This run uses the ASAP7 PDK with modified .lib files. The gates' delay, capacitance and power values were changed, so the results differ from those of the original ASAP7. The other PDK files (.lef, .gds, wire RC) are unchanged.

`src/rtl/uart_pkg.sv`:
```
// Shared UART receiver definitions: FSM state encoding and legal parameter ranges.
package uart_pkg;

  typedef enum logic [2:0] {
    ST_IDLE       = 3'd0,
    ST_START      = 3'd1,
    ST_DATA       = 3'd2,
    ST_PARITY     = 3'd3,
    ST_STOP       = 3'd4,
    ST_BREAK_WAIT = 3'd5
  } rx_state_e;

  localparam int unsigned DATA_BITS_MIN  = 5;
  localparam int unsigned DATA_BITS_MAX  = 9;
  localparam int unsigned OVERSAMPLE_LO  = 8;
  localparam int unsigned OVERSAMPLE_HI  = 16;
  localparam int unsigned STOP_BITS_MIN  = 1;
  localparam int unsigned STOP_BITS_MAX  = 2;

  function automatic bit cfg_legal(input int unsigned data_bits,
                                   input int unsigned oversample,
                                   input int unsigned stop_bits);
    return (data_bits >= DATA_BITS_MIN) && (data_bits <= DATA_BITS_MAX) &&
           ((oversample == OVERSAMPLE_LO) || (oversample == OVERSAMPLE_HI)) &&
           (stop_bits >= STOP_BITS_MIN) && (stop_bits <= STOP_BITS_MAX);
  endfunction

endpackage

```
`src/rtl/uart_sync2.sv`:
```
// Two-flop synchroniser for a single asynchronous bit; resets to the idle-high level.
module uart_sync2 (
  input  logic clk,
  input  logic rst_n,
  input  logic d,
  output logic q
);

  logic r_meta;
  logic r_sync;

  always_ff @(posedge clk or negedge rst_n) begin
    if (!rst_n) begin
      r_meta <= 1'b1;
      r_sync <= 1'b1;
    end else begin
      r_meta <= d;
      r_sync <= r_meta;
    end
  end

  assign q = r_sync;

endmodule

```
`src/rtl/uart_rx_param.sv`:
```
// Parameterised oversampling UART receiver with parity/framing/overrun reporting
// and a one-entry output holding register acknowledged by rx_ack.
module uart_rx_param
  import uart_pkg::*;
#(
  parameter int unsigned DATA_BITS  = 8,
  parameter int unsigned OVERSAMPLE = 8,
  parameter int unsigned PARITY_EN  = 0,
  parameter int unsigned PARITY_ODD = 0,
  parameter int unsigned STOP_BITS  = 1
) (
  input  logic                 bclkx8,
  input  logic                 rst_n,
  input  logic                 rxd,
  input  logic                 rx_ack,
  output logic [DATA_BITS-1:0] rx_data,
  output logic                 rx_valid,
  output logic                 parity_err,
  output logic                 framing_err,
  output logic                 overrun_err,
  output logic                 busy
);

  localparam int unsigned CT1_W = $clog2(OVERSAMPLE);
  localparam int unsigned CT2_W = $clog2(DATA_BITS + 1);
  localparam logic [CT1_W-1:0] CT1_LAST      = CT1_W'(OVERSAMPLE - 1);
  localparam logic [CT1_W-1:0] CT1_MID       = CT1_W'(OVERSAMPLE / 2 - 1);
  localparam logic [CT2_W-1:0] CT2_DATA_LAST = CT2_W'(DATA_BITS - 1);
  localparam logic [CT2_W-1:0] CT2_STOP_LAST = CT2_W'(STOP_BITS - 1);
  localparam bit HAS_PARITY = (PARITY_EN != 0);
  localparam bit PAR_ODD    = (PARITY_ODD != 0);

  if (!cfg_legal(DATA_BITS, OVERSAMPLE, STOP_BITS)) begin : g_cfg_check
    $error("uart_rx_param: illegal DATA_BITS/OVERSAMPLE/STOP_BITS");
  end

  rx_state_e              r_state, w_next;
  logic [CT1_W-1:0]       r_ct1;
  logic [CT2_W-1:0]       r_ct2;
  logic [DATA_BITS-1:0]   r_shift;
  logic                   r_par_fault, r_frm_fault, r_done;
  logic [DATA_BITS-1:0]   r_rx_data;
  logic                   r_rx_valid, r_parity_err, r_framing_err, r_overrun_err;
  logic                   w_rxd_s, w_tick_last, w_load, w_par_exp;

  uart_sync2 u_sync (
    .clk   (bclkx8),
    .rst_n (rst_n),
    .d     (rxd),
    .q     (w_rxd_s)
  );

  assign w_tick_last = (r_ct1 == CT1_LAST);
  assign w_par_exp   = (^r_shift) ^ PAR_ODD;
  // r_done marks the cycle after the last stop sample; the word is loaded then.
  assign w_load      = (r_state == ST_STOP) && r_done;

  always_ff @(posedge bclkx8 or negedge rst_n) begin
    if (!rst_n) r_state <= ST_IDLE;
    else        r_state <= w_next;
  end

  always_comb begin
    w_next = r_state;
    case (r_state)
      ST_IDLE:       if (!w_rxd_s) w_next = ST_START;
      ST_START:      if (r_ct1 == CT1_MID) w_next = w_rxd_s ? ST_IDLE : ST_DATA;
      ST_DATA:       if (w_tick_last && (r_ct2 == CT2_DATA_LAST))
                       w_next = HAS_PARITY ? ST_PARITY : ST_STOP;
      ST_PARITY:     if (w_tick_last) w_next = ST_STOP;
      ST_STOP:       if (r_done) w_next = r_frm_fault ? ST_BREAK_WAIT : ST_IDLE;
      ST_BREAK_WAIT: if (w_rxd_s) w_next = ST_IDLE;
      default:       w_next = ST_IDLE;
    endcase
  end

  always_comb begin
    busy = (r_state != ST_IDLE);
  end

  always_ff @(posedge bclkx8 or negedge rst_n) begin
    if (!rst_n) begin
      r_ct1       <= '0;
      r_ct2       <= '0;
      r_shift     <= '0;
      r_par_fault <= 1'b0;
      r_frm_fault <= 1'b0;
      r_done      <= 1'b0;
    end else begin
      case (r_state)
        ST_START: r_ct1 <= (r_ct1 == CT1_MID) ? '0 : r_ct1 + 1'b1;
        ST_DATA: begin
          r_ct1 <= w_tick_last ? '0 : r_ct1 + 1'b1;
          if (w_tick_last) begin
            r_shift <= {w_rxd_s, r_shift[DATA_BITS-1:1]};
            r_ct2   <= (r_ct2 == CT2_DATA_LAST) ? '0 : r_ct2 + 1'b1;
          end
        end
        ST_PARITY: begin
          r_ct1 <= w_tick_last ? '0 : r_ct1 + 1'b1;
          if (w_tick_last) r_par_fault <= (w_rxd_s != w_par_exp);
        end
        ST_STOP: if (!r_done) begin
          r_ct1 <= w_tick_last ? '0 : r_ct1 + 1'b1;
          if (w_tick_last) begin
            if (!w_rxd_s) r_frm_fault <= 1'b1;
            if (r_ct2 == CT2_STOP_LAST) begin
              r_done <= 1'b1;
              r_ct2  <= '0;
            end else begin
              r_ct2 <= r_ct2 + 1'b1;
            end
          end
        end
        default: begin
          r_ct1       <= '0;
          r_ct2       <= '0;
          r_done      <= 1'b0;
          r_par_fault <= 1'b0;
          r_frm_fault <= 1'b0;
        end
      endcase
    end
  end

  always_ff @(posedge bclkx8 or negedge rst_n) begin
    if (!rst_n) begin
      r_rx_data     <= '0;
      r_rx_valid    <= 1'b0;
      r_parity_err  <= 1'b0;
      r_framing_err <= 1'b0;
      r_overrun_err <= 1'b0;
    end else if (w_load) begin
      r_rx_data     <= r_shift;
      r_rx_valid    <= 1'b1;
      r_parity_err  <= r_par_fault;
      r_framing_err <= r_frm_fault;
      r_overrun_err <= r_rx_valid & ~rx_ack;
    end else if (rx_ack) begin
      r_rx_valid    <= 1'b0;
      r_parity_err  <= 1'b0;
      r_framing_err <= 1'b0;
      r_overrun_err <= 1'b0;
    end
  end

  assign rx_data     = r_rx_data;
  assign rx_valid    = r_rx_valid;
  assign parity_err  = r_parity_err;
  assign framing_err = r_framing_err;
  assign overrun_err = r_overrun_err;

endmodule

```
`config.mk`:
```
export PLATFORM = asap7
export DESIGN_NAME = uart_rx_param
export DESIGN_NICKNAME = d
export VERILOG_FILES = /design/src/rtl/uart_pkg.sv /design/src/rtl/uart_sync2.sv /design/src/rtl/uart_rx_param.sv
export SDC_FILE = /design/constraint.sdc
export NUM_CORES = 1
export LEC_CHECK = 0
export BUFFER_PORTS_ARGS = -buffer_cell BUFx4_ASAP7_75t_R
export CAP_MARGIN = 0
export CELL_PAD_IN_SITES_DETAIL_PLACEMENT = 1
export CELL_PAD_IN_SITES_GLOBAL_PLACEMENT = 1
export CORE_ASPECT_RATIO = 0.8
export CORE_MARGIN = 2
export CORE_UTILIZATION = 45
export CORNER = TC
export CTS_BUF_LIST = BUFx4_ASAP7_75t_R BUFx8_ASAP7_75t_R BUFx16f_ASAP7_75t_R
export CTS_CLUSTER_DIAMETER = 10
export CTS_CLUSTER_SIZE = 25
export DETAILED_ROUTE_END_ITERATION = 8
export HOLD_SLACK_MARGIN = 12.0
export PLACE_DENSITY_LB_ADDON = 0.1
export SLEW_MARGIN = 10
export SYNTH_ARGS = -nofsm -noshare
export SYNTH_HDL_FRONTEND = slang
export SYNTH_SLANG_ARGS = --single-unit
export TC_NLDM_LIB_FILES = /design/modified/asap7sc7p5t_AO_RVT_TT_nldm_211120.lib /design/modified/asap7sc7p5t_INVBUF_RVT_TT_nldm_220122.lib /design/modified/asap7sc7p5t_OA_RVT_TT_nldm_211120.lib /design/modified/asap7sc7p5t_SIMPLE_RVT_TT_nldm_211120.lib /design/modified/asap7sc7p5t_SEQ_RVT_TT_nldm_220123.lib
```
`constraint.sdc`:
```
# times in ps, capacitances in fF
create_clock -name bclkx8 -period 200 [get_ports bclkx8]
set_input_delay 20 -clock bclkx8 [delete_from_list [all_inputs] [get_ports bclkx8]]
set_output_delay 20 -clock bclkx8 [all_outputs]
set_load 3 [all_outputs]
```
`asap7_excerpts/config.mk`:
```
# Some lines of asap7/config.mk
# A value set with ?= is a default, which the design's own settings replace.
export DONT_USE_CELLS          = *x1p*_ASAP7* *xp*_ASAP7*
export DONT_USE_CELLS          += SDF* ICG*
export IO_PLACER_H             ?= M4
export IO_PLACER_V             ?= M5
export MIN_ROUTING_LAYER       ?= M2
export MIN_CLK_ROUTING_LAYER   ?= M4
export MAX_ROUTING_LAYER       ?= M7
```
`asap7_excerpts/tech.lef`:
```
# Some lines of asap7/lef/asap7_tech_1x_201209.lef
LAYER M2
  TYPE ROUTING ;
  DIRECTION HORIZONTAL ;
  WIDTH 0.018 ;
  PITCH 0.045 0.036 ;
END M2
LAYER M3
  TYPE ROUTING ;
  DIRECTION VERTICAL ;
  PITCH 0.036 ;
  WIDTH 0.018 ;
END M3
LAYER M4
  TYPE ROUTING ;
  DIRECTION HORIZONTAL ;
  PITCH 0.048 ;
  WIDTH 0.024 ;
END M4
LAYER M5
  TYPE ROUTING ;
  DIRECTION VERTICAL ;
  PITCH 0.048 ;
  WIDTH 0.024 ;
END M5
LAYER M6
  TYPE ROUTING ;
  DIRECTION HORIZONTAL ;
  PITCH 0.064 ;
  WIDTH 0.032 ;
END M6
LAYER M7
  TYPE ROUTING ;
  DIRECTION VERTICAL ;
  PITCH 0.064 ;
  WIDTH 0.032 ;
  TYPE ROUTING ;
  DIRECTION VERTICAL ;
END M7
# Some lines of asap7/lef/asap7sc7p5t_28_R_1x_220121a.lef
SITE asap7sc7p5t
  CLASS CORE ;
  SIZE 0.054 BY 0.270 ;
END asap7sc7p5t
```
`asap7_excerpts/setRC.tcl`:
```
# Some lines of asap7/setRC.tcl
# kohm/um and fF/um, for estimates until the routed wires are extracted.
set_layer_rc -layer M2 -resistance 4.62311E-02 -capacitance 1.84542E-01
set_layer_rc -layer M3 -resistance 3.63251E-02 -capacitance 1.53955E-01
set_layer_rc -layer M4 -resistance 2.03083E-02 -capacitance 1.89434E-01
set_layer_rc -layer M5 -resistance 1.93005E-02 -capacitance 1.71593E-01
set_layer_rc -layer M6 -resistance 1.18619E-02 -capacitance 1.76146E-01
set_layer_rc -layer M7 -resistance 1.25311E-02 -capacitance 1.47030E-01
set_wire_rc -signal -resistance 3.23151E-02 -capacitance 1.73323E-01
set_wire_rc -clock -resistance 5.13971E-02 -capacitance 1.44549E-01
```
`asap7_excerpts/modified/cells.lib`:
```
/* modified .lib (not the original values) */
/* Excerpt of the modified library that the flow read. It holds, for a selection of cell families,
   the type with the most total area after synthesis of the first run. It also covers part of the
   worst setup path after synthesis of the first run. Some of that path's arcs have their delay
   table, with only the index points near the path's slews and loads. Of an arc's conditions, only
   those that set its delay on the path are kept. Further tables are examples, with their first few
   index points only. Units and nominal conditions, the same in each file, are given once.
   Everything else is left out. */
/* /design/modified/asap7sc7p5t_AO_RVT_TT_nldm_211120.lib (modified) */
library (asap7sc7p5t_AO_RVT_TT_nldm_211120) {
  delay_model : table_lookup;
  capacitive_load_unit (1,ff);
  leakage_power_unit : "1pW";
  time_unit : "1ps";
  voltage_unit : "1V";
  nom_voltage : 0.7;
  lu_table_template (delay_template_7x7_x1) {
    variable_1 : input_net_transition;
    variable_2 : total_output_net_capacitance;
  }
  cell (AO21x1_ASAP7_75t_R) {
    area : 0.08748;
    leakage_power () {
      value : 69.1598;
    }
    pin (Y) {
      direction : output;
      function : "(A1 * A2) + (B)";
      max_capacitance : 46.08;
    }
    pin (A1) {
      direction : input;
      capacitance : 0.483742;
      rise_capacitance : 0.483742;
      fall_capacitance : 0.476307;
    }
    pin (A2) {
      direction : input;
      capacitance : 0.495917;
      rise_capacitance : 0.495917;
      fall_capacitance : 0.495561;
    }
    pin (B) {
      direction : input;
      capacitance : 0.496541;
      rise_capacitance : 0.491124;
      fall_capacitance : 0.496541;
    }
  }
  cell (AO21x2_ASAP7_75t_R) {
    area : 0.10206;
    pin (Y) {
      direction : output;
      function : "(A1 * A2) + (B)";
      max_capacitance : 92.16;
      timing () {
        related_pin : "B";
        timing_sense : positive_unate;
        timing_type : combinational;
        when : "(!A1 * A2)";
        cell_rise (delay_template_7x7_x1) {
          index_1 ("5, 10, 20");
          index_2 ("1.44, 2.88");
          values ( \
            "10.474, 12.6706", \
            "11.6898, 13.897", \
            "13.8641, 16.0537" \
          );
        }
      }
    }
    pin (A1) {
      direction : input;
      capacitance : 0.484015;
      rise_capacitance : 0.484015;
      fall_capacitance : 0.477426;
    }
    pin (A2) {
      direction : input;
      capacitance : 0.497466;
      rise_capacitance : 0.497466;
      fall_capacitance : 0.497116;
    }
    pin (B) {
      direction : input;
      capacitance : 0.498028;
      rise_capacitance : 0.491729;
      fall_capacitance : 0.498028;
    }
  }
}
/* /design/modified/asap7sc7p5t_INVBUF_RVT_TT_nldm_220122.lib (modified) */
library (asap7sc7p5t_INVBUF_RVT_TT_nldm_211120) {
  lu_table_template (delay_template_7x7_x1) {
    variable_1 : input_net_transition;
    variable_2 : total_output_net_capacitance;
  }
  power_lut_template (power_template_7x7_x1) {
    variable_1 : input_transition_time;
    variable_2 : total_output_net_capacitance;
  }
  cell (BUFx2_ASAP7_75t_R) {
    area : 0.0729;
    leakage_power () {
      value : 61.3917;
    }
    pin (Y) {
      direction : output;
      function : "A";
      max_capacitance : 92.16;
      timing () {
        related_pin : "A";
        timing_sense : positive_unate;
        timing_type : combinational;
        cell_rise (delay_template_7x7_x1) {
          index_1 ("5, 10");
          index_2 ("1.44, 2.88");
          values ( \
            "10.4549, 12.5018", \
            "11.5523, 13.5562" \
          );
        }
      }
    }
    pin (A) {
      direction : input;
      capacitance : 0.683877;
      rise_capacitance : 0.683877;
      fall_capacitance : 0.683814;
    }
  }
  cell (INVx1_ASAP7_75t_R) {
    area : 0.04374;
    leakage_power () {
      value : 32.23;
    }
    pin (Y) {
      direction : output;
      function : "!A";
      max_capacitance : 46.08;
      timing () {
        related_pin : "A";
        timing_sense : negative_unate;
        timing_type : combinational;
        cell_rise (delay_template_7x7_x1) {
          index_1 ("5, 10");
          index_2 ("0.72, 1.44, 2.88");
          values ( \
            "6.42365, 9.15236, 14.4852", \
            "8.0904, 10.8028, 16.101" \
          );
        }
      }
      internal_power () {
        related_pin : "A";
        rise_power (power_template_7x7_x1) {
          index_1 ("5, 10, 20");
          index_2 ("0.72, 1.44");
          values ( \
            "0.156833, 0.160937", \
            "0.149946, 0.153817", \
            "0.147531, 0.149978" \
          );
        }
      }
    }
    pin (A) {
      direction : input;
      capacitance : 0.731515;
      rise_capacitance : 0.731515;
      fall_capacitance : 0.731183;
    }
  }
}
/* /design/modified/asap7sc7p5t_OA_RVT_TT_nldm_211120.lib (modified) */
library (asap7sc7p5t_OA_RVT_TT_nldm_211120) {
  lu_table_template (delay_template_7x7_x1) {
    variable_1 : input_net_transition;
    variable_2 : total_output_net_capacitance;
  }
  cell (OA211x2_ASAP7_75t_R) {
    area : 0.11664;
    pin (Y) {
      direction : output;
      function : "(A1 * B * C) + (A2 * B * C)";
      max_capacitance : 92.16;
      timing () {
        related_pin : "A2";
        timing_sense : positive_unate;
        timing_type : combinational;
        cell_rise (delay_template_7x7_x1) {
          index_1 ("5, 10");
          index_2 ("1.44, 2.88, 5.76");
          values ( \
            "19.4714, 22.6091, 27.8567", \
            "20.4771, 23.6219, 28.8639" \
          );
        }
      }
    }
    pin (A1) {
      direction : input;
      capacitance : 0.434402;
      rise_capacitance : 0.429979;
      fall_capacitance : 0.434402;
    }
    pin (A2) {
      direction : input;
      capacitance : 0.460048;
      rise_capacitance : 0.459819;
      fall_capacitance : 0.460048;
    }
    pin (B) {
      direction : input;
      capacitance : 0.350493;
      rise_capacitance : 0.350493;
      fall_capacitance : 0.344919;
    }
    pin (C) {
      direction : input;
      capacitance : 0.359964;
      rise_capacitance : 0.359964;
      fall_capacitance : 0.352312;
    }
  }
  cell (OA21x2_ASAP7_75t_R) {
    area : 0.10206;
    leakage_power () {
      value : 88.911;
    }
    pin (Y) {
      direction : output;
      function : "(A1 * B) + (A2 * B)";
      max_capacitance : 92.16;
    }
    pin (A1) {
      direction : input;
      capacitance : 0.493669;
      rise_capacitance : 0.486959;
      fall_capacitance : 0.493669;
    }
    pin (A2) {
      direction : input;
      capacitance : 0.520553;
      rise_capacitance : 0.519692;
      fall_capacitance : 0.520553;
    }
    pin (B) {
      direction : input;
      capacitance : 0.509662;
      rise_capacitance : 0.509662;
      fall_capacitance : 0.502949;
    }
  }
}
/* /design/modified/asap7sc7p5t_SIMPLE_RVT_TT_nldm_211120.lib (modified) */
library (asap7sc7p5t_SIMPLE_RVT_TT_nldm_211120) {
  lu_table_template (delay_template_7x7_x1) {
    variable_1 : input_net_transition;
    variable_2 : total_output_net_capacitance;
  }
  power_lut_template (power_template_7x7_x1) {
    variable_1 : input_transition_time;
    variable_2 : total_output_net_capacitance;
  }
  cell (AND2x2_ASAP7_75t_R) {
    area : 0.08748;
    leakage_power () {
      value : 97.3609;
    }
    pin (Y) {
      direction : output;
      function : "(A * B)";
      max_capacitance : 92.16;
    }
    pin (A) {
      direction : input;
      capacitance : 0.425327;
      rise_capacitance : 0.425327;
      fall_capacitance : 0.413691;
    }
    pin (B) {
      direction : input;
      capacitance : 0.463163;
      rise_capacitance : 0.462902;
      fall_capacitance : 0.463163;
    }
  }
  cell (AND5x1_ASAP7_75t_R) {
    area : 0.11664;
    pin (Y) {
      direction : output;
      function : "(A * B * C * D * E)";
      max_capacitance : 368.64;
      timing () {
        related_pin : "E";
        timing_sense : positive_unate;
        timing_type : combinational;
        cell_rise (delay_template_7x7_x1) {
          index_1 ("5, 10, 20, 40");
          index_2 ("5.76, 11.52");
          values ( \
            "50.9363, 70.7183", \
            "51.7582, 71.5341", \
            "53.0951, 72.8644", \
            "55.2393, 75.0242" \
          );
        }
      }
    }
    pin (A) {
      direction : input;
      capacitance : 0.4536;
      rise_capacitance : 0.451918;
      fall_capacitance : 0.4536;
    }
    pin (B) {
      direction : input;
      capacitance : 0.411543;
      rise_capacitance : 0.411543;
      fall_capacitance : 0.402142;
    }
    pin (C) {
      direction : input;
      capacitance : 0.410726;
      rise_capacitance : 0.410726;
      fall_capacitance : 0.4003;
    }
    pin (D) {
      direction : input;
      capacitance : 0.411992;
      rise_capacitance : 0.411992;
      fall_capacitance : 0.400635;
    }
    pin (E) {
      direction : input;
      capacitance : 0.444421;
      rise_capacitance : 0.444421;
      fall_capacitance : 0.432181;
    }
  }
  cell (NAND2x1_ASAP7_75t_R) {
    area : 0.08748;
    leakage_power () {
      value : 54.7413;
    }
    pin (Y) {
      direction : output;
      function : "(!A) + (!B)";
      max_capacitance : 46.08;
      timing () {
        related_pin : "A";
        timing_sense : negative_unate;
        timing_type : combinational;
        cell_rise (delay_template_7x7_x1) {
          index_1 ("5, 10, 20");
          index_2 ("0.72, 1.44");
          values ( \
            "6.74512, 8.67185", \
            "7.86013, 9.8501", \
            "10.238, 12.1904" \
          );
        }
      }
      internal_power () {
        related_pin : "B";
        rise_power (power_template_7x7_x1) {
          index_1 ("5, 10, 20");
          index_2 ("0.72, 1.44");
          values ( \
            "0.201651, 0.209672", \
            "0.193718, 0.200002", \
            "0.18587, 0.190652" \
          );
        }
      }
    }
    pin (A) {
      direction : input;
      capacitance : 1.11891;
      rise_capacitance : 1.11891;
      fall_capacitance : 1.07799;
    }
    pin (B) {
      direction : input;
      capacitance : 1.11907;
      rise_capacitance : 1.11739;
      fall_capacitance : 1.11907;
    }
  }
  cell (NOR3x2_ASAP7_75t_R) {
    area : 0.2916;
    leakage_power () {
      value : 82.4437;
    }
    pin (Y) {
      direction : output;
      function : "(!A * !B * !C)";
      max_capacitance : 92.16;
      timing () {
        related_pin : "B";
        timing_sense : negative_unate;
        timing_type : combinational;
        cell_rise (delay_template_7x7_x1) {
          index_1 ("20, 40");
          index_2 ("1.44, 2.88, 5.76");
          values ( \
            "14.9738, 18.0752, 23.7252", \
            "18.0208, 21.7361, 28.325" \
          );
        }
      }
    }
    pin (A) {
      direction : input;
      capacitance : 2.74274;
      rise_capacitance : 2.74274;
      fall_capacitance : 2.73466;
    }
    pin (B) {
      direction : input;
      capacitance : 2.68226;
      rise_capacitance : 2.57729;
      fall_capacitance : 2.68226;
    }
    pin (C) {
      direction : input;
      capacitance : 2.47435;
      rise_capacitance : 2.35787;
      fall_capacitance : 2.47435;
    }
  }
  cell (OR3x1_ASAP7_75t_R) {
    area : 0.08748;
    leakage_power () {
      value : 75.0777;
    }
    pin (Y) {
      direction : output;
      function : "(A) + (B) + (C)";
      max_capacitance : 46.08;
      timing () {
        related_pin : "A";
        timing_sense : positive_unate;
        timing_type : combinational;
        cell_rise (delay_template_7x7_x1) {
          index_1 ("5, 10, 20");
          index_2 ("0.72, 1.44");
          values ( \
            "7.18454, 8.8371", \
            "8.08942, 9.73885", \
            "9.64192, 11.2953" \
          );
        }
      }
    }
    pin (A) {
      direction : input;
      capacitance : 0.544188;
      rise_capacitance : 0.544188;
      fall_capacitance : 0.542259;
    }
    pin (B) {
      direction : input;
      capacitance : 0.508817;
      rise_capacitance : 0.498404;
      fall_capacitance : 0.508817;
    }
    pin (C) {
      direction : input;
      capacitance : 0.50908;
      rise_capacitance : 0.497695;
      fall_capacitance : 0.50908;
    }
  }
  cell (TIEHIx1_ASAP7_75t_R) {
    area : 0.04374;
    leakage_power () {
      value : 0.359502;
    }
    pin (H) {
      direction : output;
      function : "1";
    }
  }
  cell (XNOR2x2_ASAP7_75t_R) {
    area : 0.16038;
    leakage_power () {
      value : 189.23;
    }
    pin (Y) {
      direction : output;
      function : "(A * B) + (!A * !B)";
      max_capacitance : 92.16;
      timing () {
        related_pin : "A";
        timing_sense : positive_unate;
        timing_type : combinational;
        when : "B";
        cell_rise (delay_template_7x7_x1) {
          index_1 ("5, 10, 20");
          index_2 ("1.44, 2.88, 5.76");
          values ( \
            "16.7581, 19.5862, 24.4431", \
            "17.6417, 20.4695, 25.3273", \
            "19.3621, 22.1805, 27.0203" \
          );
        }
      }
    }
    pin (A) {
      direction : input;
      capacitance : 1.12828;
      rise_capacitance : 1.12334;
      fall_capacitance : 1.12828;
    }
    pin (B) {
      direction : input;
      capacitance : 1.0908;
      rise_capacitance : 1.0908;
      fall_capacitance : 0.969493;
    }
  }
}
/* /design/modified/asap7sc7p5t_SEQ_RVT_TT_nldm_220123.lib (modified) */
library (asap7sc7p5t_SEQ_RVT_TT_nldm_220123) {
  lu_table_template (delay_template_7x7) {
    variable_1 : input_net_transition;
    variable_2 : total_output_net_capacitance;
  }
  power_lut_template (passive_power_template_7x1) {
    variable_1 : input_transition_time;
  }
  cell (DFFASRHQNx1_ASAP7_75t_R) {
    area : 0.37908;
    leakage_power () {
      value : 176.019;
    }
    pin (QN) {
      direction : output;
      function : "IQN";
      max_capacitance : 46.08;
      timing () {
        related_pin : "CLK";
        timing_sense : non_unate;
        timing_type : rising_edge;
        cell_fall (delay_template_7x7) {
          index_1 ("5, 10, 20");
          index_2 ("5.76, 11.52");
          values ( \
            "40.3227, 51.13", \
            "41.1872, 51.997", \
            "42.8689, 53.6795" \
          );
        }
      }
    }
    pin (CLK) {
      direction : input;
      capacitance : 0.453641;
      rise_capacitance : 0.453641;
      fall_capacitance : 0.451874;
      internal_power () {
        when : "(!D * !RESETN * !SETN * !QN)";
        rise_power (passive_power_template_7x1) {
          index_1 ("5, 10, 20");
          values ( \
            "0.464604, 0.459548, 0.451057" \
          );
        }
      }
    }
    pin (D) {
      direction : input;
      capacitance : 0.550445;
      rise_capacitance : 0.550445;
      fall_capacitance : 0.54758;
    }
    pin (RESETN) {
      direction : input;
      capacitance : 0.724994;
      rise_capacitance : 0.724994;
      fall_capacitance : 0.722578;
    }
    pin (SETN) {
      direction : input;
      capacitance : 1.05786;
      rise_capacitance : 1.0557;
      fall_capacitance : 1.05786;
    }
    ff (IQN,IQNN) {
      clear : "!SETN";
      clocked_on : "CLK";
      next_state : "!D";
      preset : "!RESETN";
    }
  }
}
```
Results with the modified .lib:
Word level (Yosys, flattened, before mapping):

Index checks and enable logic that the tools add are counted.

* flip-flop bits (word level): 35
* output and inout bits: 13
* word-level logic and storage cells: 90
* input bits: 4

* equality and inequality tests: 19
* $add $sub $neg: 2
* reductions and logical operators: 16
* muxes and demuxes: 34
* bitwise operators: 5

Operator list (number)
* two-way mux 3 bit: 10
* two-way mux 4 bit: 5
* != test 2 bit (second input constant): 9
* one-hot mux 3 bit (6 select lines): 1
* two-way mux 1 bit: 12
* one-hot mux 4 bit (3 select lines): 1
* equality test 3 x 2 -> 1 bit (second input constant): 3
* equality test 3 bit (second input constant): 3
* one-hot mux 3 bit (3 select lines): 1
* AND reduction 4 bit: 2
* parity 8 bit: 1
* one-hot mux 1 bit (2 select lines): 3
* AND reduction 6 bit: 1
* OR reduction 3 bit: 2
* adder 4 x 1 -> 4 bit (second input constant): 1
* equality test 4 x 3 -> 1 bit (second input constant): 1
* logical NOT 4 bit: 1
* inverter 1 bit: 4
* AND reduction 2 bit: 2
* OR reduction 2 bit: 2
* adder 3 x 1 -> 3 bit (second input constant): 1
* equality test 3 x 1 -> 1 bit (second input constant): 1
* logical NOT 3 bit: 1
* nonzero test 3 bit: 1
* 6 further kinds: 7

Depth between registers and ports, before layout:

Gate-level depths: netlist of the first run.

* depth after elaboration: 5
* depth in mapped cells: 7

By module:

Synthesis of the first run repeated with hierarchy kept, for this count alone.

* cell total of the unflattened synthesis: 188
* area total of the unflattened synthesis: 27.717 um^2

Modules (own cells, without submodules)
* uart_rx_param: instances 1, area an instance 26.769 um^2, cells each 183
* uart_sync2: instances 1, area an instance 0.948 um^2, cells each 5

Worst setup path after synthesis of the first run:

No wires, ideal clock.

* path kind: register to register
* from: register r_ct1[1]
* to: register r_state[1]
* slack: 41.7 ps
* stages on the path, launching flop included: 6
* buffers on the path: 0
* setup time: 9.2 ps
* required time: 190.8 ps
* period minus slack after synthesis: 158.3 ps
* arrival time: 149.1 ps
* cells stage by stage: DFFASRHQNx1 NOR3x2 AND3x1 OA211x2 AND5x1 AO21x2

* longest elaborated chain between the ends: 4

Ends and longest elaborated chain
* start, declared: RTL line uart_rx_param.sv:38 `logic [CT1_W-1:0] r_ct1;`
* start signal, assigned: RTL line uart_rx_param.sv:91 `ST_START: r_ct1 <= (r_ct1 == CT1_MID) ? '0 : r_ct1 + 1'b1;`
* start signal, assigned: RTL line uart_rx_param.sv:93 `r_ct1 <= w_tick_last ? '0 : r_ct1 + 1'b1;`
* start signal, assigned: RTL line uart_rx_param.sv:100 `r_ct1 <= w_tick_last ? '0 : r_ct1 + 1'b1;`
* equality test 3 bit: RTL line uart_rx_param.sv:53 `assign w_tick_last = (r_ct1 == CT1_LAST);`
* logical AND 1 bit: RTL line uart_rx_param.sv:68 `ST_DATA: if (w_tick_last && (r_ct2 == CT2_DATA_LAST))`
* != test 2 bit (no source line)
* AND reduction 6 bit (no source line) *
* end signal, assigned: RTL line uart_rx_param.sv:60 `else r_state <= w_next;`
* end, declared: RTL line uart_rx_param.sv:37 `rx_state_e r_state, w_next;`

Mark *: on every way between the ends. The rest lies on a longest branch, timed or not.
A chain may end at the register's enable or synchronous reset.

Final worst setup path of the first run:

* from: register r_state[1]
* to: register r_ct1[2]

* longest elaborated chain between the ends: 3

Ends and longest elaborated chain
* equality test 3 x 2 -> 1 bit: RTL line uart_rx_param.sv:90 `case (r_state)`
* OR reduction 2 bit (no source line)
* one-hot mux 3 bit (3 select lines): RTL line uart_rx_param.sv:90

Several ways; a longest one is shown, not always the timed one.

The excerpt's cells in the synthesized netlist of the first run:

Instances and area
* DFFASRHQNx1: number 35, area of all instances 13.268 um^2
* NAND2x1: number 18, area of all instances 1.575 um^2
* INVx1: number 30, area of all instances 1.312 um^2
* AO21x1: number 14, area of all instances 1.225 um^2
* OA21x2: number 12, area of all instances 1.225 um^2
* OR3x1: number 11, area of all instances 0.962 um^2
* XNOR2x2: number 5, area of all instances 0.802 um^2
* AND2x2: number 8, area of all instances 0.700 um^2
* BUFx2: number 5, area of all instances 0.364 um^2
* NOR3x2: number 1, area of all instances 0.292 um^2
* AND5x1: number 2, area of all instances 0.233 um^2
* OA211x2: number 2, area of all instances 0.233 um^2
* AO21x2: number 1, area of all instances 0.102 um^2
* TIEHIx1: number 1, area of all instances 0.044 um^2
* types not in the excerpt (18): number 43, area of all instances 5.190 um^2
* total: number 188, area of all instances 27.527 um^2

Cell delays on the worst setup path before layout of the first run:

No wires, ideal clock.

* path kind: register to register
* launch clock arrival: 0.0 ps

Arcs
* DFFASRHQNx1: pins CLK to QN, transitions rise to fall, slew at the input 0.0 ps, fanout 6, load 6.28 fF, cell delay 40.4 ps, arrival at the output 40.4 ps
* NOR3x2: pins B to Y, transitions fall to rise, slew at the input 29.8 ps, fanout 4, load 2.61 fF, cell delay 19.2 ps, arrival at the output 59.7 ps
* AND3x1: pins B to Y, transitions rise to rise, slew at the input 23.9 ps, fanout 1, load 0.46 fF, cell delay 21.6 ps, arrival at the output 81.3 ps
* OA211x2: pins A2 to Y, transitions rise to rise, slew at the input 9.1 ps, fanout 4, load 2.53 fF, cell delay 22.7 ps, arrival at the output 104.0 ps
* AND5x1: pins E to Y, transitions rise to rise, slew at the input 14.5 ps, fanout 1, load 0.49 fF, cell delay 34.3 ps, arrival at the output 138.3 ps
* AO21x2: pins B to Y, transitions rise to rise, slew at the input 12.6 ps, fanout 1, load 0.55 fF, cell delay 10.9 ps, arrival at the output 149.1 ps

* arrival time: 149.1 ps
* required time: 190.8 ps
* slack: 41.7 ps

Results with the modified .lib:
==> impl_metrics.yaml, run 1 <==
die:
  die-width_um: 12.7
  die_area_um2: 140
  num_rows: 25
  coreArea_um2: 58.3
  io_pins: 17
  die_y_um: 11.0
  start_util_pct: 47.2
final_layout:
  area_delta_synth_final_pct: 19.3
  num_antenna_cells: 0
  fill_cells: 404
  seqCellArea_um2: 13.3
  nets: 250
  layout-drive-gt1-share_pct: 27.1
  multi_input_area_um2: 12.4
cts:
  clk_pin_slew_worst_paths_ps: 13
  cts.sinks: 35
  clock-root-buffer: "BUFx4"
  postCtsSetupRepairBufs: 0
  hold_buffers: 6
  clk_path_buf_depth: 2
  clk_latency_ps: 34
  cts_resized: 0
  cts_tree: "done"
  htreeDepth: 2
  cts_made_buffers: 5
power_and_ir_drop:
  intPower_uw: 513
  swShare_pct: 34.4
  ir_drop_v: 0.00678
  p_sw_uw: 268
  p_seq_share_pct: 41.8
  clock_power_share_pct: 16.1
  power_uw: 781
  p_leak_nw: 14.3
  p_per_area_nw_per_um2: 23800
  power_frac_comb_pct: 42.0
global_route:
  grt_pass1_wl_um: 844
  grt_max_degree: 23
  grt_overflow_total: 0
  first_global_vias: 1737
  grt_usage_pct: 4.63
flow_run:
  drv_cap: 0
setup_path:
  worst-path-max-fanout: 22
  critical_path_class: "reg -> reg"
  end_kind: "flip-flop"
  arrival_ps: 201
  worstPathRequired_ps: 224
  start_kind: "flip-flop"
synth:
  synth.top_cell.area_share_pct: 48.2
  synth_area_um2: 27.5
  ys_warn_count: 1
  ys.flop_type: "DFFASRHQNx1"
  post-synth-top-count-cell: "DFFASRHQNx1"
  synth_area_leaders: "DFFASRHQNx1 (48%), NAND2x1 (5.7%), INVx1 (4.8%)"
  synth-seq-area-share_pct: 48.2
  synth_commonest_cells: "DFFASRHQNx1 (35), INVx1 (30), NAND2x1 (18)"
  ys_async_sr_fraction_pct: 100
  syn_area_per_cell_um2: 0.146
  ys_seq_elements: 35
  syn_inst: 188
  synth_top_area_cell: "DFFASRHQNx1"
  netlist-cell-type-count: 32
detailed_routing:
  dr.pass1.iters: 3
  routed_wl_um: 514
  drtIter0Drc: 55
  wl_m3_um: 243
  wire_per_inst_um: 1.73
  vias: 1808
  ant_nets: 0
  m2_length_um: 219
  dr_wl_m4_um: 43
  drc: 0
  top_layer_used: "M5"
  vias_per_cell: 6.09
timing:
  slew-limit-headroom_pct: 76.0
  max_freq_mhz: 5680
  setup_viol: 0
  tightest_slew_ps: 76.9
  hold_viol: 0
  period_minus_slack_ps: 176
  period_share_pct: 88.1
  tns_ps: 0
  drv_slew: 0
  skew_ps: 2.38
  grt_setup_unrepaired: "false"
hold_path:
  hold_path.class: "in -> async"
placed_design:
  gp_congestion: 0.597
  post-dp-hpwl_um: 387
  portBuffers: 16
run_status:
  status: "completed"
==> final timing paths <==
path,from,to,slack (ps),depth (start not counted)
min in group bclkx8,rxd,u_sync.r_meta,13,3
worst max register to register,r_state[1],r_ct1[2],24,5
worst min-delay path,rst_n,rx_data[4],12,3
max in group asynchronous,rst_n,r_ct2[3],144,4
worst max-delay path,r_state[1],r_ct1[2],24,5
worst min register to register,u_sync.r_meta,u_sync.q,26,1
==> routing by layer <==
layer / vias up / global-route usage [%]
M7: - / 0
M6: 0 / 0
M5: 0 / 1.10
M4: 13 / 1.66
M3: 79 / 8.67
M2: 1025 / 11.2
M1: 691 / -
==> cell families after synthesis <==
group / synth area share, %
AOI/OAI and AO/OA: 18.3
xor gates and xnor gates: 5.46
buffers and inverters: 6.73
DFF: 48.2
other: 0.159
and+or+nand+nor: 21.1
==> cells in the final DEF, fill, tap and decap left out, drive strengths merged <==
cell	synthesis	routed
AO22	1	1
NAND2	19	19
AO32	1	1
INV	30	33
AND5	2	2
AND2	8	8
AOI22	1	1
BUF	7	29
OR3	11	11
TIEHI	1	35
OR5	1	1
AOI211	2	2
DFFASRHQN	35	35
AOI21	9	9
XNOR2	9	9
OA211	2	2
AND4	6	6
AO21	15	15
OAI21	2	2
OR2	4	4
AND3	4	4
OA21	12	12
AO211	1	1
NOR3	2	2
NOR2	3	3
==> state kept, by name, indices dropped and copies added, names as in the netlist, 3 cells and up <==
register	cells
r_ct2	4
rx_data	8
r_ct1	3
r_state	3
r_shift	8
==> metrics by stage <==
step / hold slack (ps) / setup slack (ps) / util (%) / instances / cell area [um2]
3_3_place_gp: 26.2 / 30.1 / 54.4 / 283 / 31.7
5_1_grt: 12.3 / 16.5 / 56.3 / 297 / 32.8
6_report: 11.8 / 23.8 / 56.3 / 297 / 32.8
4_1_cts: 12.3 / 23.7 / 56.3 / 297 / 32.8
2_1_floorplan: 6.67 / 41.7 / - / 222 / 29.0
3_5_place_dp: 26.4 / 25.2 / 54.4 / 283 / 31.7
==> worst max-delay path, stage by stage (launching register included) <==
cell and delay (ps):
DFFASRHQNx1 45, NAND2x2 15, NOR2x1 20, AND2x2 50, AO21x1 18, OA21x2 16
==> layout make-up <==
class / count / area share, %
flip-flops and latches: 35 / 40.4
well taps: 50 / 4.44
repair buffers: 24 / 6.84
clock buffers: 5 / 1.55
multi-input cells: 115 / 37.6
inverters: 30 / 3.99
clock inverters: 3 / 0.488
tie cells: 35 / 4.66
==> power by group through the flow <==
stage / clock, mW / sequential [mW] / combinational [mW]
2_1_floorplan: 0 / 0.322 / 0.288
3_3_place_gp: 0 / 0.331 / 0.318
3_5_place_dp: 0 / 0.332 / 0.324
4_1_cts: 0.129 / 0.327 / 0.328
5_1_grt: 0.133 / 0.329 / 0.343
6_report: 0.126 / 0.327 / 0.328
Note: power is estimated with default switching activity, not from simulation.
==> inputs of run 2 (changes only) <==
--- a/config.mk
+++ b/config.mk
@@ -8,10 +8,10 @@
 export BUFFER_PORTS_ARGS = -buffer_cell BUFx4_ASAP7_75t_R
 export CAP_MARGIN = 0
 export CELL_PAD_IN_SITES_DETAIL_PLACEMENT = 1
-export CELL_PAD_IN_SITES_GLOBAL_PLACEMENT = 1
+export CELL_PAD_IN_SITES_GLOBAL_PLACEMENT = 2
 export CORE_ASPECT_RATIO = 0.8
 export CORE_MARGIN = 2
-export CORE_UTILIZATION = 45
+export CORE_UTILIZATION = 41
 export CORNER = TC
 export CTS_BUF_LIST = BUFx4_ASAP7_75t_R BUFx8_ASAP7_75t_R BUFx16f_ASAP7_75t_R
 export CTS_CLUSTER_DIAMETER = 10
Results with the modified .lib:
==> impl_metrics.yaml, run 2 (same netlist as run 1, synthesis figures left out) <==
setup_path:
  worst-path-max-fanout: 22
  worstPathRequired_ps: 226
  critical_path.cell_chain: "NAND2x2 > NOR2x1 > AND2x2 > AO21x1 > OA21x2"
  arrival_ps: 202
  start_kind: "flip-flop"
  critPathSlowestCell: "AND2x2"
  critical_path.max_stage_delay_ps: 50
  end_kind: "flip-flop"
  critical_path_class: "reg -> reg"
timing:
  skew_ps: 2.59
  setup_viol: 0
  tightest_slew_ps: 87.0
  setup_ws_ps: 24.2
  period_share_pct: 87.9
  drv_slew: 0
  period_minus_slack_ps: 176
  hold_viol: 0
  slew-limit-headroom_pct: 72.8
  tns_ps: 0
  max_freq_mhz: 5690
  grt_setup_unrepaired: "false"
power_and_ir_drop:
  power_uw: 792
  p_leak_nw: 14.4
  ir_drop_v: 0.00485
  p_per_area_nw_per_um2: 24000
die:
  die-width_um: 13.2
  num_rows: 26
  io_pins: 17
  die_area_um2: 149
  coreArea_um2: 63.7
  die_y_um: 11.3
  start_util_pct: 43.2
final_layout:
  num_antenna_cells: 0
  final_cells: 300
  layout-drive-gt1-share_pct: 28.2
  nets: 251
  fill_cells: 450
  layout_common_cells: "DFFASRHQNx1 (35), TIEHIx1 (35), INVx1 (30)"
  seqCellArea_um2: 13.3
  area_delta_synth_final_pct: 20.0
  multi_input_area_um2: 12.4
  utilization_pct: 51.9
cts:
  htreeDepth: 2
  hold_buffers: 7
  cts_resized: 0
  postCtsSetupRepairBufs: 0
  cts_tree: "done"
  clk_latency_ps: 34
  cts.sinks: 35
  clock-root-buffer: "BUFx4"
  clk_pin_slew_worst_paths_ps: 15
  cts_made_buffers: 5
  clk_path_buf_depth: 2
global_route:
  grt_max_degree: 32
  grt_usage_pct: 4.61
  first_global_vias: 1731
  grt_pass1_wl_um: 873
  grt_overflow_total: 0
run_status:
  status: "completed"
detailed_routing:
  vias_per_cell: 6.04
  vias: 1813
  m2_length_um: 232
  wire_per_inst_um: 1.80
  dr_wl_m4_um: 42
  wl_m3_um: 261
  routed_wl_um: 541
  ant_nets: 0
  drc: 0
  dr.pass1.iters: 3
  drtIter0Drc: 45
placed_design:
  placed_cells: 285
  gp_congestion: 0.594
  post-dp-hpwl_um: 400
  dp_slack_ps: 23.5
  portBuffers: 16
flow_run:
  drv_cap: 0
hold_path:
  hold_path.class: "in -> reg"
==> run 2: cell count changes in the layout (fill, tap and decap cells not counted) <==
cell,previous run,this run
BUFx2,6,7
INVx1,32,30
INVx3,1,3
==> run 2: power by group <==
part	internal [mW]	total [mW]	switching [mW]	leakage (nW)
logic	0.176	0.328	0.152	10.8
clock network	0.0588	0.136	0.0776	0.414
registers	0.281	0.328	0.0469	3.12
total	0.516	0.792	0.277	14.4
==> run 2: metal layers <==
| metal | up-vias | part of all wire (%) | global-route usage [%] |
|---|---|---|---|
| M2 | 1018 | 43 | 10.9 |
| M6 | 0 | 0 | 0 |
| M4 | 10 | 7.8 | 1.64 |
| M3 | 91 | 48 | 8.92 |
| M5 | 0 | 0.92 | 0.872 |
| M1 | 694 | - | - |
| M7 | - | 0 | 0 |
==> run 2: final timing paths <==
path,to,cells past startpoint,slack (ps),startpoint
hold reg to reg,u_sync.q,1,26,u_sync.r_meta
max in group asynchronous,r_par_fault,5,126,rst_n
hold / removal,u_sync.r_meta,3,13,rxd
min in group asynchronous,u_sync.r_meta,4,18,rst_n
setup / recovery,r_ct1[2],5,24,r_state[1]
setup reg to reg,r_ct1[2],5,24,r_state[1]
==> run 2: stage by stage <==
step,instance area (um2),hold WS [ps]
2_1_floorplan,29.0,6.67
3_3_place_gp,31.8,26.2
3_5_place_dp,31.8,27.0
4_1_cts,33.0,12.1
5_1_grt,33.0,12.1
6_report,33.0,12.8
==> run 2: layout make-up <==
type,count,share of cell area [%]
sequential,35,40.2
multi-input combinational,115,37.4
timing repair buffer,25,7.02
tie,35,4.63
tap,52,4.59
inverter,30,3.97
clock buffer,5,1.54
clock inverter,3,0.662
==> run 2: critical path: cells and delay by family, from the launching register on <==
| family | cells | cell delay, ps |
|---|---|---|
| DFF | 1 | 45 |
| AOI/OAI and AO/OA | 2 | 35 |
| and+or+nand+nor | 3 | 85 |
==> inputs of run 3 (changes only) <==
--- a/config.mk
+++ b/config.mk
@@ -5,18 +5,18 @@
 export SDC_FILE = /design/constraint.sdc
 export NUM_CORES = 1
 export LEC_CHECK = 0
-export BUFFER_PORTS_ARGS = -buffer_cell BUFx4_ASAP7_75t_R
 export CAP_MARGIN = 0
 export CELL_PAD_IN_SITES_DETAIL_PLACEMENT = 1
 export CELL_PAD_IN_SITES_GLOBAL_PLACEMENT = 2
 export CORE_ASPECT_RATIO = 0.8
 export CORE_MARGIN = 2
-export CORE_UTILIZATION = 41
+export CORE_UTILIZATION = 43
 export CORNER = TC
 export CTS_BUF_LIST = BUFx4_ASAP7_75t_R BUFx8_ASAP7_75t_R BUFx16f_ASAP7_75t_R
 export CTS_CLUSTER_DIAMETER = 10
 export CTS_CLUSTER_SIZE = 25
 export DETAILED_ROUTE_END_ITERATION = 8
+export DONT_BUFFER_PORTS = 1
 export HOLD_SLACK_MARGIN = 12.0
 export PLACE_DENSITY_LB_ADDON = 0.1
 export SLEW_MARGIN = 10
Results with the modified .lib:
==> impl_metrics.yaml, run 3 (same netlist as run 1, synthesis figures left out) <==
final_layout:
  layout_common_cells: "DFFASRHQNx1 (35), TIEHIx1 (35), INVx1 (30)"
  final_cells: 286
  area_delta_synth_final_pct: 15.0
  num_antenna_cells: 0
  layout-drive-gt1-share_pct: 24.6
  utilization_pct: 53.0
  fill_cells: 413
  nets: 239
  fin_area_um2: 31.7
timing:
  holdWs_ps: 18.1
  max_freq_mhz: 5600
  tightest_slew_ps: 97.1
  slew-limit-headroom_pct: 69.6
  skew_ps: 2.37
  tns_ps: 0
  hold_viol: 0
  grt_setup_unrepaired: "false"
  period_minus_slack_ps: 179
  setup_viol: 0
  setup_ws_ps: 21.4
  period_share_pct: 89.3
  drv_slew: 0
hold_path:
  hold_path.class: "in -> async"
detailed_routing:
  drtIter0Drc: 19
  routed_wl_um: 505
  ant_nets: 0
  dr.pass1.iters: 3
  vias_per_cell: 6.15
  drc: 0
  vias: 1760
  wire_per_inst_um: 1.77
power_and_ir_drop:
  p_per_area_nw_per_um2: 24500
  ir_drop_v: 0.00566
  p_leak_nw: 13.1
  power_uw: 775
setup_path:
  start_kind: "flip-flop"
  critical_path_class: "reg -> reg"
  worst_path_most_repeated_cell: "BUFx2"
  r2r_start: "r_state[1]"
  critPathSlowestCell: "DFFASRHQNx1"
  worst-path-max-fanout: 22
  reg2reg_to: "framing_err"
  worstPathRequired_ps: 224
  reg2reg_depth: 7
  end_kind: "flip-flop"
  r2r_setup_slack_ps: 21
  critical_path.cell_chain: "NAND2x2 > NOR2x1 > AND2x4 > OR3x1 > BUFx2 > OAI21x1 > BUFx2"
  arrival_ps: 203
  critical_path.max_stage_delay_ps: 46
cts:
  clk_path_buf_depth: 2
  cts.sinks: 35
  htreeDepth: 2
  clk_latency_ps: 34
  clk_pin_slew_worst_paths_ps: 14
  cts_tree: "done"
  postCtsSetupRepairBufs: 0
  cts_made_buffers: 5
  clock-root-buffer: "BUFx4"
placed_design:
  postPlaceCellArea_um2: 30.1
  gp_congestion: 0.574
  dp_slack_ps: 25.2
  placed_cells: 267
  portBuffers: 0
  post-dp-hpwl_um: 379
global_route:
  grt_max_degree: 36
  first_global_vias: 1691
  grt_pass1_wl_um: 822
  grt_overflow_total: 0
  grt_usage_pct: 4.44
run_status:
  status: "completed"
die:
  coreArea_um2: 59.8
  die_area_um2: 144
  start_util_pct: 46.0
  num_rows: 25
  die_y_um: 11.2
  io_pins: 17
  die-width_um: 12.9
flow_run:
  drv_cap: 0
[run 3: worst max-delay path, delay by kind of cell, from the launching register on]
| family | cells | cell delay [ps] |
|---|---|---|
| AOI/OAI and AO/OA | 1 | 5 |
| buffers and inverters | 2 | 22 |
| DFF | 1 | 46 |
| and+or+nand+nor | 4 | 89 |
[run 3: repair_timing]
action | 4_1_cts | 5_1_grt
endpoints found under the setup margin | 0 | 1
hold endpoints to repair | 40 | 0
hold buffers | 11 | 0
resized for setup | 0 | 1
[run 3: final cells by class]
cell class	count	area [um2]	share of cell area, %
clock buffer	5	0.510	1.61
clock inverter	3	0.175	0.553
inverter	30	1.31	4.15
multi-input combinational	115	12.4	39.2
sequential	35	13.3	41.9
tap	50	1.46	4.61
tie	35	1.53	4.84
timing repair buffer	13	0.977	3.09
[run 3: report_power, final]
group          switching, mW  leakage [nW]  internal, mW
Combinational          0.152          9.62         0.168
Sequential            0.0471          3.12         0.281
Clock                 0.0712         0.365        0.0560
Total                  0.270          13.1         0.505
[run 3: worst max-delay path by stage]
stage / end / slack (ps) / cells past startpoint / from
floorplan: r_state[1] / 42 / 5 / r_ct1[1]
global placement: r_ct1[2] / 30 / 5 / r_state[1]
detailed placement: r_ct1[2] / 25 / 5 / r_state[1]
CTS: framing_err / 10 / 7 / r_state[1]
global route: framing_err / 15 / 7 / r_state[1]
finish: framing_err / 21 / 7 / r_state[1]
[run 3: layer usage]
| metal | up-vias | track usage [%] | wire [um] |
|---|---|---|---|
| M7 | - | 0 | 0 |
| M6 | 0 | 0 | 0 |
| M5 | 0 | 0.852 | 6 |
| M4 | 9 | 1.89 | 42 |
| M3 | 76 | 8.08 | 235 |
| M2 | 1006 | 10.8 | 221 |
| M1 | 669 | - | - |
